<file path="src/rtl/reg_arbiter_rr.sv">
// Round-robin write arbiter sharing one N-bit register among four requesters, with lockable bursts.
// Latency: gnt is combinational in cycle t; q shows the granted port's data in cycle t+1.
// Backpressure: ungranted requests are not queued; requesters hold req until they see their gnt bit.
module reg_arbiter_rr #(
  parameter int N       = 8,
  parameter int TIMEOUT = 15
) (
  input  logic           clk,
  input  logic           rst,
  input  logic [3:0]     req,
  input  logic [3:0]     lock,
  input  logic [4*N-1:0] din,
  output logic [3:0]     gnt,
  output logic [N-1:0]   q,
  output logic [1:0]     owner,
  output logic           busy,
  output logic           timeout_evt
);

  typedef enum logic {IDLE, LOCKED} state_t;

  // The last count value at which a locked owner still holds the register
  localparam logic [7:0] CNT_LAST = 8'(TIMEOUT - 1);

  state_t       state, state_nxt;
  logic [1:0]   ptr, ptr_nxt;
  logic [1:0]   owner_nxt;
  logic [7:0]   cnt, cnt_nxt;
  logic [N-1:0] q_nxt;
  logic         tevt_nxt;
  logic [1:0]   win;
  logic         win_vld;

  // Rotating priority scan: walk from the highest offset down so the first requester after ptr wins
  always_comb begin
    win     = ptr;
    win_vld = 1'b0;
    for (int k = 3; k >= 0; k--) begin
      if (req[ptr + 2'(k)]) begin
        win     = ptr + 2'(k);
        win_vld = 1'b1;
      end
    end
  end

  // Next-state, grant and register-write selection
  always_comb begin
    state_nxt = state;
    ptr_nxt   = ptr;
    owner_nxt = owner;
    cnt_nxt   = cnt;
    q_nxt     = q;
    tevt_nxt  = 1'b0;
    gnt       = 4'b0000;
    case (state)
      IDLE: begin
        if (win_vld) begin
          gnt[win] = 1'b1;
          q_nxt    = din[int'(win) * N +: N];
          ptr_nxt  = win + 2'd1;
          if (lock[win]) begin
            state_nxt = LOCKED;
            owner_nxt = win;
            cnt_nxt   = 8'd1;
          end
        end
      end
      LOCKED: begin
        // Only the owner can write; an idle owned cycle still counts toward the timeout
        if (req[owner]) begin
          gnt[owner] = 1'b1;
          q_nxt      = din[int'(owner) * N +: N];
        end
        if (!lock[owner]) begin
          state_nxt = IDLE;
          ptr_nxt   = owner + 2'd1;
        end else if (cnt == CNT_LAST) begin
          state_nxt = IDLE;
          ptr_nxt   = owner + 2'd1;
          tevt_nxt  = 1'b1;
        end else begin
          cnt_nxt = cnt + 8'd1;
        end
      end
      default: state_nxt = IDLE;
    endcase
    // No grant is visible while reset is held, so nothing appears to be written
    if (rst) begin
      gnt = 4'b0000;
    end
  end

  // State register; reset aborts any lock without flagging a timeout
  always_ff @(posedge clk) begin
    if (rst) begin
      state       <= IDLE;
      ptr         <= 2'd0;
      owner       <= 2'd0;
      cnt         <= 8'd0;
      q           <= '0;
      timeout_evt <= 1'b0;
    end else begin
      state       <= state_nxt;
      ptr         <= ptr_nxt;
      owner       <= owner_nxt;
      cnt         <= cnt_nxt;
      q           <= q_nxt;
      timeout_evt <= tevt_nxt;
    end
  end

  assign busy = (state == LOCKED);

endmodule

</file>
<file path="config.mk">
export PLATFORM = asap7
export DESIGN_NAME = reg_arbiter_rr
export DESIGN_NICKNAME = d
export VERILOG_FILES = /design/src/rtl/reg_arbiter_rr.sv
export SDC_FILE = /design/constraint.sdc
export NUM_CORES = 1
export LEC_CHECK = 0
export ABC_AREA = 1
export BUFFER_PORTS_ARGS = -buffer_cell BUFx2_ASAP7_75t_R
export CAP_MARGIN = 20
export CORE_ASPECT_RATIO = 1.2
export CORE_MARGIN = 2
export CORE_UTILIZATION = 43
export CORNER = WC
export DETAILED_ROUTE_END_ITERATION = 7
export PLACE_DENSITY = 0.67
export SYNTH_ARGS = -nofsm -noshare
export SYNTH_HDL_FRONTEND = slang
export SYNTH_SLANG_ARGS = --single-unit
export TNS_END_PERCENT = 100
</file>
<file path="constraint.sdc">
# times in ps, capacitances in fF
create_clock -name clk -period 1030 [get_ports clk]
set_input_delay 309 -clock clk [delete_from_list [all_inputs] [get_ports clk]]
set_output_delay 309 -clock clk [all_outputs]
set_load 0.5 [all_outputs]
</file>
# [Yosys cells after proc, flatten, opt, wreduce, memory -nomap -nowiden]
# Cells that the tools add are included.
[totals] mem_bits_ro=0 register_bits=22 latch_bits=0 mem_bits_rw=0 input_bits=42 memories=0
[op_classes] n_addsub=6 muxes=48 multipliers=0 shift=2 n_bitwise=2 magnitude_cmp=8 eq_ne=7 n_div=0 n_reduce_logical=7
[op_table] cell="32-bit by 6-bit indexed part select with 8-bit output" n=2
[op_table] cell="8-bit 2-to-1 mux" n=6
[op_table] cell="8-bit case mux with 2 select lines" n=2
[op_table] cell="2-bit by 3-bit < comparator with 1-bit output (second input constant)" n=6
[op_table] cell="1-bit 2-to-1 mux" n=18
[op_table] cell="1-bit binary-select mux with 2-bit select" n=7
[op_table] cell="2-bit 2-to-1 mux" n=7
[op_table] cell="4-bit 2-to-1 mux" n=3
[op_table] cell="8-bit by 1-bit adder with 8-bit output (second input constant)" n=1
[op_table] cell="8-bit by 4-bit equality test with 1-bit output (second input constant)" n=1
[op_table] cell="4-bit case mux with 2 select lines" n=1
[op_table] cell="2-bit by 1-bit adder with 2-bit output (second input constant)" n=3
[op_table] cell="2-bit != test (second input constant)" n=3
[op_table] cell="2-bit adder (second input constant)" n=2
[op_table] cell="1-bit demux with 2-bit select" n=2
[op_table] cell="2-bit by 1-bit >= comparator with 1-bit output (second input constant)" n=2
[op_table] cell="2-bit by 1-bit != test with 1-bit output (second input constant)" n=2
[op_table] cell="2-bit case mux with 2 select lines" n=1
[op_table] cell="2-bit AND reduction" n=2
[op_table] cell="4-bit AND reduction" n=1
[op_table] cell="3-bit by 2-bit != test with 1-bit output (second input constant)" n=1
[op_table] cell="3-bit AND reduction" n=1
[op_table] cell="3-bit OR reduction" n=1
[op_table] cell="1-bit logical AND" n=2
[op_table] cell="other kinds (2)" n=3

# [Depth between registers and ports, before layout]
# Gate-level depths: netlist of run 1.
[logic_depth] word_depth=14 depth_mapped=15 mapped_depth_nobuf=14

# [Worst setup path after synthesis of run 1]
# OpenSTA, ideal clock, no wires.
[synth_path] path_kind="input to output" startpoint="in req[2]" endpoint="out gnt[1]" cell_stages=12 t_arrival_ps=653.7 path_slack_ps=67.3 required_ps=721.0 cell_sequence="NOR2x1 -> NOR2x1 -> INVx2 -> NAND2x1 -> NAND2x2 -> INVx3 -> AOI21x1 -> NOR2x2 -> INVx2 -> AND3x1 -> AO21x1 -> AND2x2"
[synth_between] elab_chain_len=13
[synth_lines] item="start: declaration" line_no="10" text="input logic [3:0] req,"
[synth_lines] item="1-bit binary-select mux with 2-bit select" line_no="39" text="if (req[ptr + 2'(k)]) begin"
[synth_lines] item="1-bit 2-to-1 mux (not written as such)" line_no="39"
[synth_lines] item="2-bit 2-to-1 mux (4 in series)" line_no="39"
[synth_lines] item="2-bit by 3-bit < comparator with 1-bit output (not written as such) / 2-bit by 1-bit >= comparator with 1-bit output (equally long branches)" line_no="58" text="gnt[win] = 1'b1;"
[synth_lines] item="1-bit logical AND (not written as such)" line_no="58"
[synth_lines] item="1-bit 2-to-1 mux (not written as such)" line_no="58"
[synth_lines] item="1-bit demux with 2-bit select" line_no="58"
[synth_lines] item="4-bit 2-to-1 mux" line_no="57" text="if (win_vld) begin"
[synth_lines] item="4-bit case mux with 2 select lines (*)" line_no="55" text="case (state)"
[synth_lines] item="4-bit 2-to-1 mux (*)" line_no="88" text="if (rst) begin"
[synth_lines] item="end: declaration" line_no="13" text="output logic [3:0] gnt,"
# Mark *: on every way between the ends. The rest lies on a longest branch, timed or not. The select of a mux whose other input is x is not followed.

# [Worst setup path in the final report of run 1]
[layout_path] startpoint="in req[0]" endpoint="out gnt[1]"
# The elaborated chain is that of the path after synthesis.

==> results.yml, run 1 <==
outcome:
  status: "completed"
min_path:
  hold_path_end: "q[3]"
  worstHoldStart: "q[3]"
  hold_path.class: "reg2reg"
  min_path_cells: 2
floorplan:
  dieWidth_um: 12.5
  rows: 37
  die_h_um: 14.3
  core_sq_um: 84.7
  initial_utilization_pct: 44.5
  dieArea_sq_um: 179
  ios: 58
global_route:
  track_usage_pct: 6.04
  grt_overflow: 0
  grt_max_degree: 19
  grt_pass1_vias: 2927
  grt_pass1_wl_mm: 1.46
place:
  placed_cell_area_sq_um: 43.0
  dp_hpwl_um: 741
  io_buffers: 57
  place.gp.congestion: 0.567
timing:
  fin_tns_setup_ps: 0
  hold_viol: 0
  tightestPinTransition_ps: 192
  max_freq_mhz: 990
  clock_skew_ps: 10.5
  fin_crit_ps: 1010
  finalCritPeriodShare_pct: 98.0
  slew_viol_final: 0
  setup_viol: 0
  max_slew_margin_pct: 40.0
  rsz0062_at_grt: "no"
synth:
  syn_avg_cell_area_sq_um: 0.110
  ys_types: 30
  ys_seq_area_share_pct: 17.0
  ys_warn_count: 1
  synthesis.nets: 386
  synth.area.top_cells: "DFFHQNx1 17%, AOI21x1 11%, AO21x1 8.1%"
  ys_ff_latch: 22
  async_reset_ff_share_pct: 0
  synth_commonest_cells: "40 x INVx1, 35 x AO21x1, 35 x AOI21x1"
  synth.most_common_cell: "INVx1"
  synth_top_cell_by_area: "DFFHQNx1"
  syn_area_sq_um: 37.7
  synth_flop_cell: "DFFHQNx1"
  netlist_instances: 344
  synth_top_area_share_pct: 17.0
critical_path:
  crit_arrival_ps: 701
  r2r_start: "ptr[0]"
  r2r_setup_slack_ps: 302
  worstPathMaxFanout: 4
  reg2reg_depth: 13
  reg2reg_to: "busy"
  crit_path_start_kind: "input port"
  path_class: "in2out"
  critPathCaptureType: "primary output"
  crit_required_ps: 721
route:
  via_per_inst: 6.57
  wl_m3_um: 444
  route.antenna.remaining_nets: 0
  first_iter_violations: 62
  route.detailed.drc: 0
  drtPass1Iterations: 3
  drt_wl_total_um: 910
  m2_length_um: 349
  wl_m4_um: 75
  wl_per_cell_um: 1.90
  num_vias: 3140
finish:
  nNetsFinal: 447
  antennaDiodeCount: 0
  syn_to_final_growth_pct: 16.1
  n_fill_cell: 473
  drive_above_1_share_pct: 33.2
  fin_area_sq_um: 43.8
pwr:
  vdd_drop_max_v: 0.00130
  power.density_nw_per_um2: 5370
  cellLeakagePower_nw: 476
cts:
  hold_buffers: 0
  clock-sinks: 22
  cts_tree: "built"
  clk_pin_slew_ps: 70
  clk_latency_ps: 76
  cts_root_buffer: "BUFx2"
  cts.htree.levels: 1
  cts_buffer_depth: 2
  cts_buffers: 3
job:
  drv_cap: 0
placed cells by master, fill, tap and decap left out, types with 4 or more instances in the layout:
cell / count
NOR2x2: 7
AND3x1: 28
INVx1: 40
INVx2: 6
AOI21x1: 35
NAND2x2: 9
OR3x1: 4
NOR2x1: 24
AO21x1: 35
NAND2x1: 25
AO22x1: 14
AND2x2: 12
NAND3x1: 10
DFFHQNx1: 22
OAI21x1: 24
OA21x2: 14
BUFx2: 75
metal layers:
layer  track usage [%]  part of all wire, %  up-vias
M1                   -                    -     1284
M2                13.7                   38     1635
M3                12.2                   49      180
M4                1.30                  8.2       41
M5                1.97                  4.4        0
M6                   0                    0        0
M7                   0                    0        -
flip-flops by register name (all words and copies together) (netlist names):
name         cells
cnt              8
timeout_evt      1
q                8
ptr              2
busy             1
owner            2
critical path: stages:
cell and delay [ps]:
BUFx2 31, INVx1 25, NOR2x2 21, NOR2x2 34, NAND2x1 25, NAND2x2 31, INVx3 19, AOI21x1 31
NOR2x2 35, INVx2 20, AND3x1 37, AO21x1 25, AND2x2 29, BUFx2 27
worst max-delay path by stage:
| stage | startpoint | end | slack [ps] |
|---|---|---|---|
| after floorplan | req[2] | gnt[1] | 67 |
| after global placement | req[2] | gnt[1] | 9 |
| after detailed placement | req[2] | gnt[1] | 2 |
| after CTS | req[2] | gnt[1] | 1 |
| after global routing | req[0] | gnt[1] | 2 |
| final | req[0] | gnt[1] | 20 |
what timing repair did:
item	in CTS	in global routing
setup buffers	0	4
resized for setup	0	2
setup endpoints to repair	0	2
where the power goes:
| part | switching, W | leakage, nW | internal, W |
|---|---|---|---|
| registers | 0.00000735 | 59.9 | 0.0000299 |
| clock network | 0.00000671 | 3.89 | 0.00000272 |
| logic | 0.000110 | 413 | 0.0000784 |
| total | 0.000124 | 476 | 0.000111 |
through the flow:
step	utilization, %	instances	worst slack (ps)	total power (W)	hold WS (ps)
2_1_floorplan	-	344	67.3	0.000202	95.1
3_3_place_gp	50.8	470	9.04	0.000221	98.0
3_5_place_dp	50.8	470	1.82	0.000223	98.2
4_1_cts	51.2	474	1.03	0.000231	97.8
5_1_grt	51.7	478	1.62	0.000246	100
6_report	51.7	478	20.1	0.000235	97.0
layout make-up:
class                      count  area [sq um]  area share (%)
inverter                      51          2.51            5.73
clock buffer                   3         0.219           0.500
multi-input combinational    254          27.0            61.8
tap                           74          2.16            4.93
sequential                    22          6.42            14.7
timing repair buffer          73          5.34            12.2
clock inverter                 1        0.0729           0.167
cells by family (layout without fill, tap and decap cells):
family	count (synthesis)	count (layout)	share of synthesized area (%)
DFF	22	22	17.0
AOI/OAI and AO/OA	130	130	38.1
buffers and inverters	68	128	11.5
xor gates and xnor gates	1	1	0.426
and+or+nand+nor	123	123	32.9
(Power assumes the default switching activity.)
==> inputs of run 2 (changes only) <==
Settings changed: CTS_BUF_LIST from default to BUFx4_ASAP7_75t_R BUFx8_ASAP7_75t_R BUFx16f_ASAP7_75t_R.
Clock period 1030 ps to 1175 ps, I/O delays scaled along.
==> run 2 against run 1 <==
  * Utilization is 1.1 points lower
  * Worst setup slack better by 7.3 ps
  * Register-to-register slack better by 180 ps
  * Count of clock-buffer cells in the layout stayed put
  * Worst hold slack better by 1.1 ps
  * First-iteration DRC count is 8.1% lower
  * Combinational power is 16% lower
  * Sequential power is 12% lower
  * Via count is 1.3% lower
==> results.yml, run 2 (synthesis gave the netlist of run 1 again) <==
outcome:
  status: "completed"
global_route:
  track_usage_pct: 5.95
  grt_max_degree: 20
  grt_pass1_vias: 2917
  grt_overflow: 0
  grt_pass1_wl_mm: 1.42
timing:
  finalCritPeriodShare_pct: 97.7
  setup_viol: 0
  fin_tns_setup_ps: 0
  max_freq_mhz: 871
  tightestPinTransition_ps: 216
  max_slew_margin_pct: 32.6
  clock_skew_ps: 4.22
  slew_viol_final: 0
  fin_crit_ps: 1148
  hold_viol: 0
  rsz0062_at_grt: "no"
pwr:
  cellLeakagePower_nw: 463
  vdd_drop_max_v: 0.00129
  power.density_nw_per_um2: 4670
  finalPower_w: 0.000200
  p_seq_share_pct: 16.4
  power_frac_comb_pct: 78.7
  clkPwrFrac_pct: 4.9
  p_sw_w: 0.000106
  p_sw_share_pct: 53.2
  p_int_w: 0.0000933
route:
  wl_per_cell_um: 1.95
  via_per_inst: 6.65
  first_iter_violations: 57
  route.detailed.drc: 0
  drt_wl_total_um: 907
  drtPass1Iterations: 4
  num_vias: 3100
  route.antenna.remaining_nets: 0
cts:
  clk_pin_slew_ps: 38
  clk_latency_ps: 77
  cts_setup_buffers: 0
  cts_root_buffer: "BUFx4"
  clock-sinks: 22
  cts.repair.resized: 0
  cts_tree: "built"
  hold_buffers: 0
  cts.htree.levels: 1
  cts_buffer_depth: 2
  cts_buffers: 3
finish:
  antennaDiodeCount: 0
  syn_to_final_growth_pct: 13.7
  reg_top3: "cnt (8), q (8)"
  n_fill_cell: 495
  drive_above_1_share_pct: 30.6
  final_core_util_pct: 50.6
  nNetsFinal: 435
  fin_area_sq_um: 42.8
  final_common_cell: "BUFx2"
  mostFrequentLayoutCells: "61 x BUFx2, 40 x INVx1, 35 x AOI21x1, 35 x AO21x1, 28 x AND3x1"
floorplan:
  rows: 37
  dieWidth_um: 12.5
  die_h_um: 14.3
  dieArea_sq_um: 179
  initial_utilization_pct: 44.5
  core_sq_um: 84.7
  ios: 58
place:
  dp_hpwl_um: 729
  placed_cell_area_sq_um: 42.5
  io_buffers: 57
  place.gp.congestion: 0.562
critical_path:
  crit_path_start: "req[0]"
  crit_arrival_ps: 795
  path_class: "in2out"
  critPathCaptureType: "primary output"
  r2r_start: "ptr[0]"
  worstPathMaxFanout: 8
  crit_path_start_kind: "input port"
  crit_required_ps: 823
min_path:
  worstHoldStart: "q[2]"
  hold_path.class: "reg2reg"
job:
  drv_cap: 0
==> run 2: critical path, cell delays in order <==
cell,delay [ps]
BUFx2,31
INVx1,24
NOR2x2,22
NOR2x2,31
NAND2x1,31
NAND2x2,31
NAND2x2,27
AOI21x1,44
NOR2x2,42
INVx2,35
AND3x1,43
AO21x1,24
AND2x2,29
BUFx2,26
==> run 2: per-layer routing <==
metal / up-vias / wire length [um] / track usage, %
M7: - / 0 / 0
M1: 1260 / - / -
M4: 36 / 74 / 1.23
M2: 1637 / 351 / 13.1
M6: 0 / 0 / 0
M5: 0 / 43 / 2.06
M3: 167 / 437 / 12.3
==> run 2: final timing paths <==
kind / endpoint / slack [ps] / depth (start not counted)
max: gnt[1] / 27 / 14
min reg2reg: q[2] / 98 / 2
max reg2reg: busy / 478 / 12
min: q[2] / 98 / 2
==> run 2: layout make-up <==
cell class / instances / area (sq um) / area share [%]
Multi-Input combinational cell: 254 / 26.9 / 62.9
Sequential cell: 22 / 6.42 / 15.0
Timing Repair Buffer: 61 / 4.45 / 10.4
Inverter: 51 / 2.51 / 5.85
Tap cell: 74 / 2.16 / 5.04
Clock buffer: 3 / 0.306 / 0.715
Clock inverter: 1 / 0.0729 / 0.170
==> run 2: power groups by stage <==
stage / logic [W] / clock network (W) / registers (W)
4_1_cts: 0.000158 / 0.0000100 / 0.0000329
2_1_floorplan: 0.000148 / 0 / 0.0000298
5_1_grt: 0.000166 / 0.0000103 / 0.0000334
3_5_place_dp: 0.000158 / 0 / 0.0000338
6_report: 0.000158 / 0.00000982 / 0.0000329
3_3_place_gp: 0.000157 / 0 / 0.0000337
==> run 2: stage by stage <==
stage,hold slack [ps],std cells,setup slack [ps]
finish,98.1,466,27.5
global route,102,466,5.03
floorplan,95.1,344,125
detailed placement,98.0,462,26.3
CTS,98.6,466,26.1
global placement,97.9,462,32.5
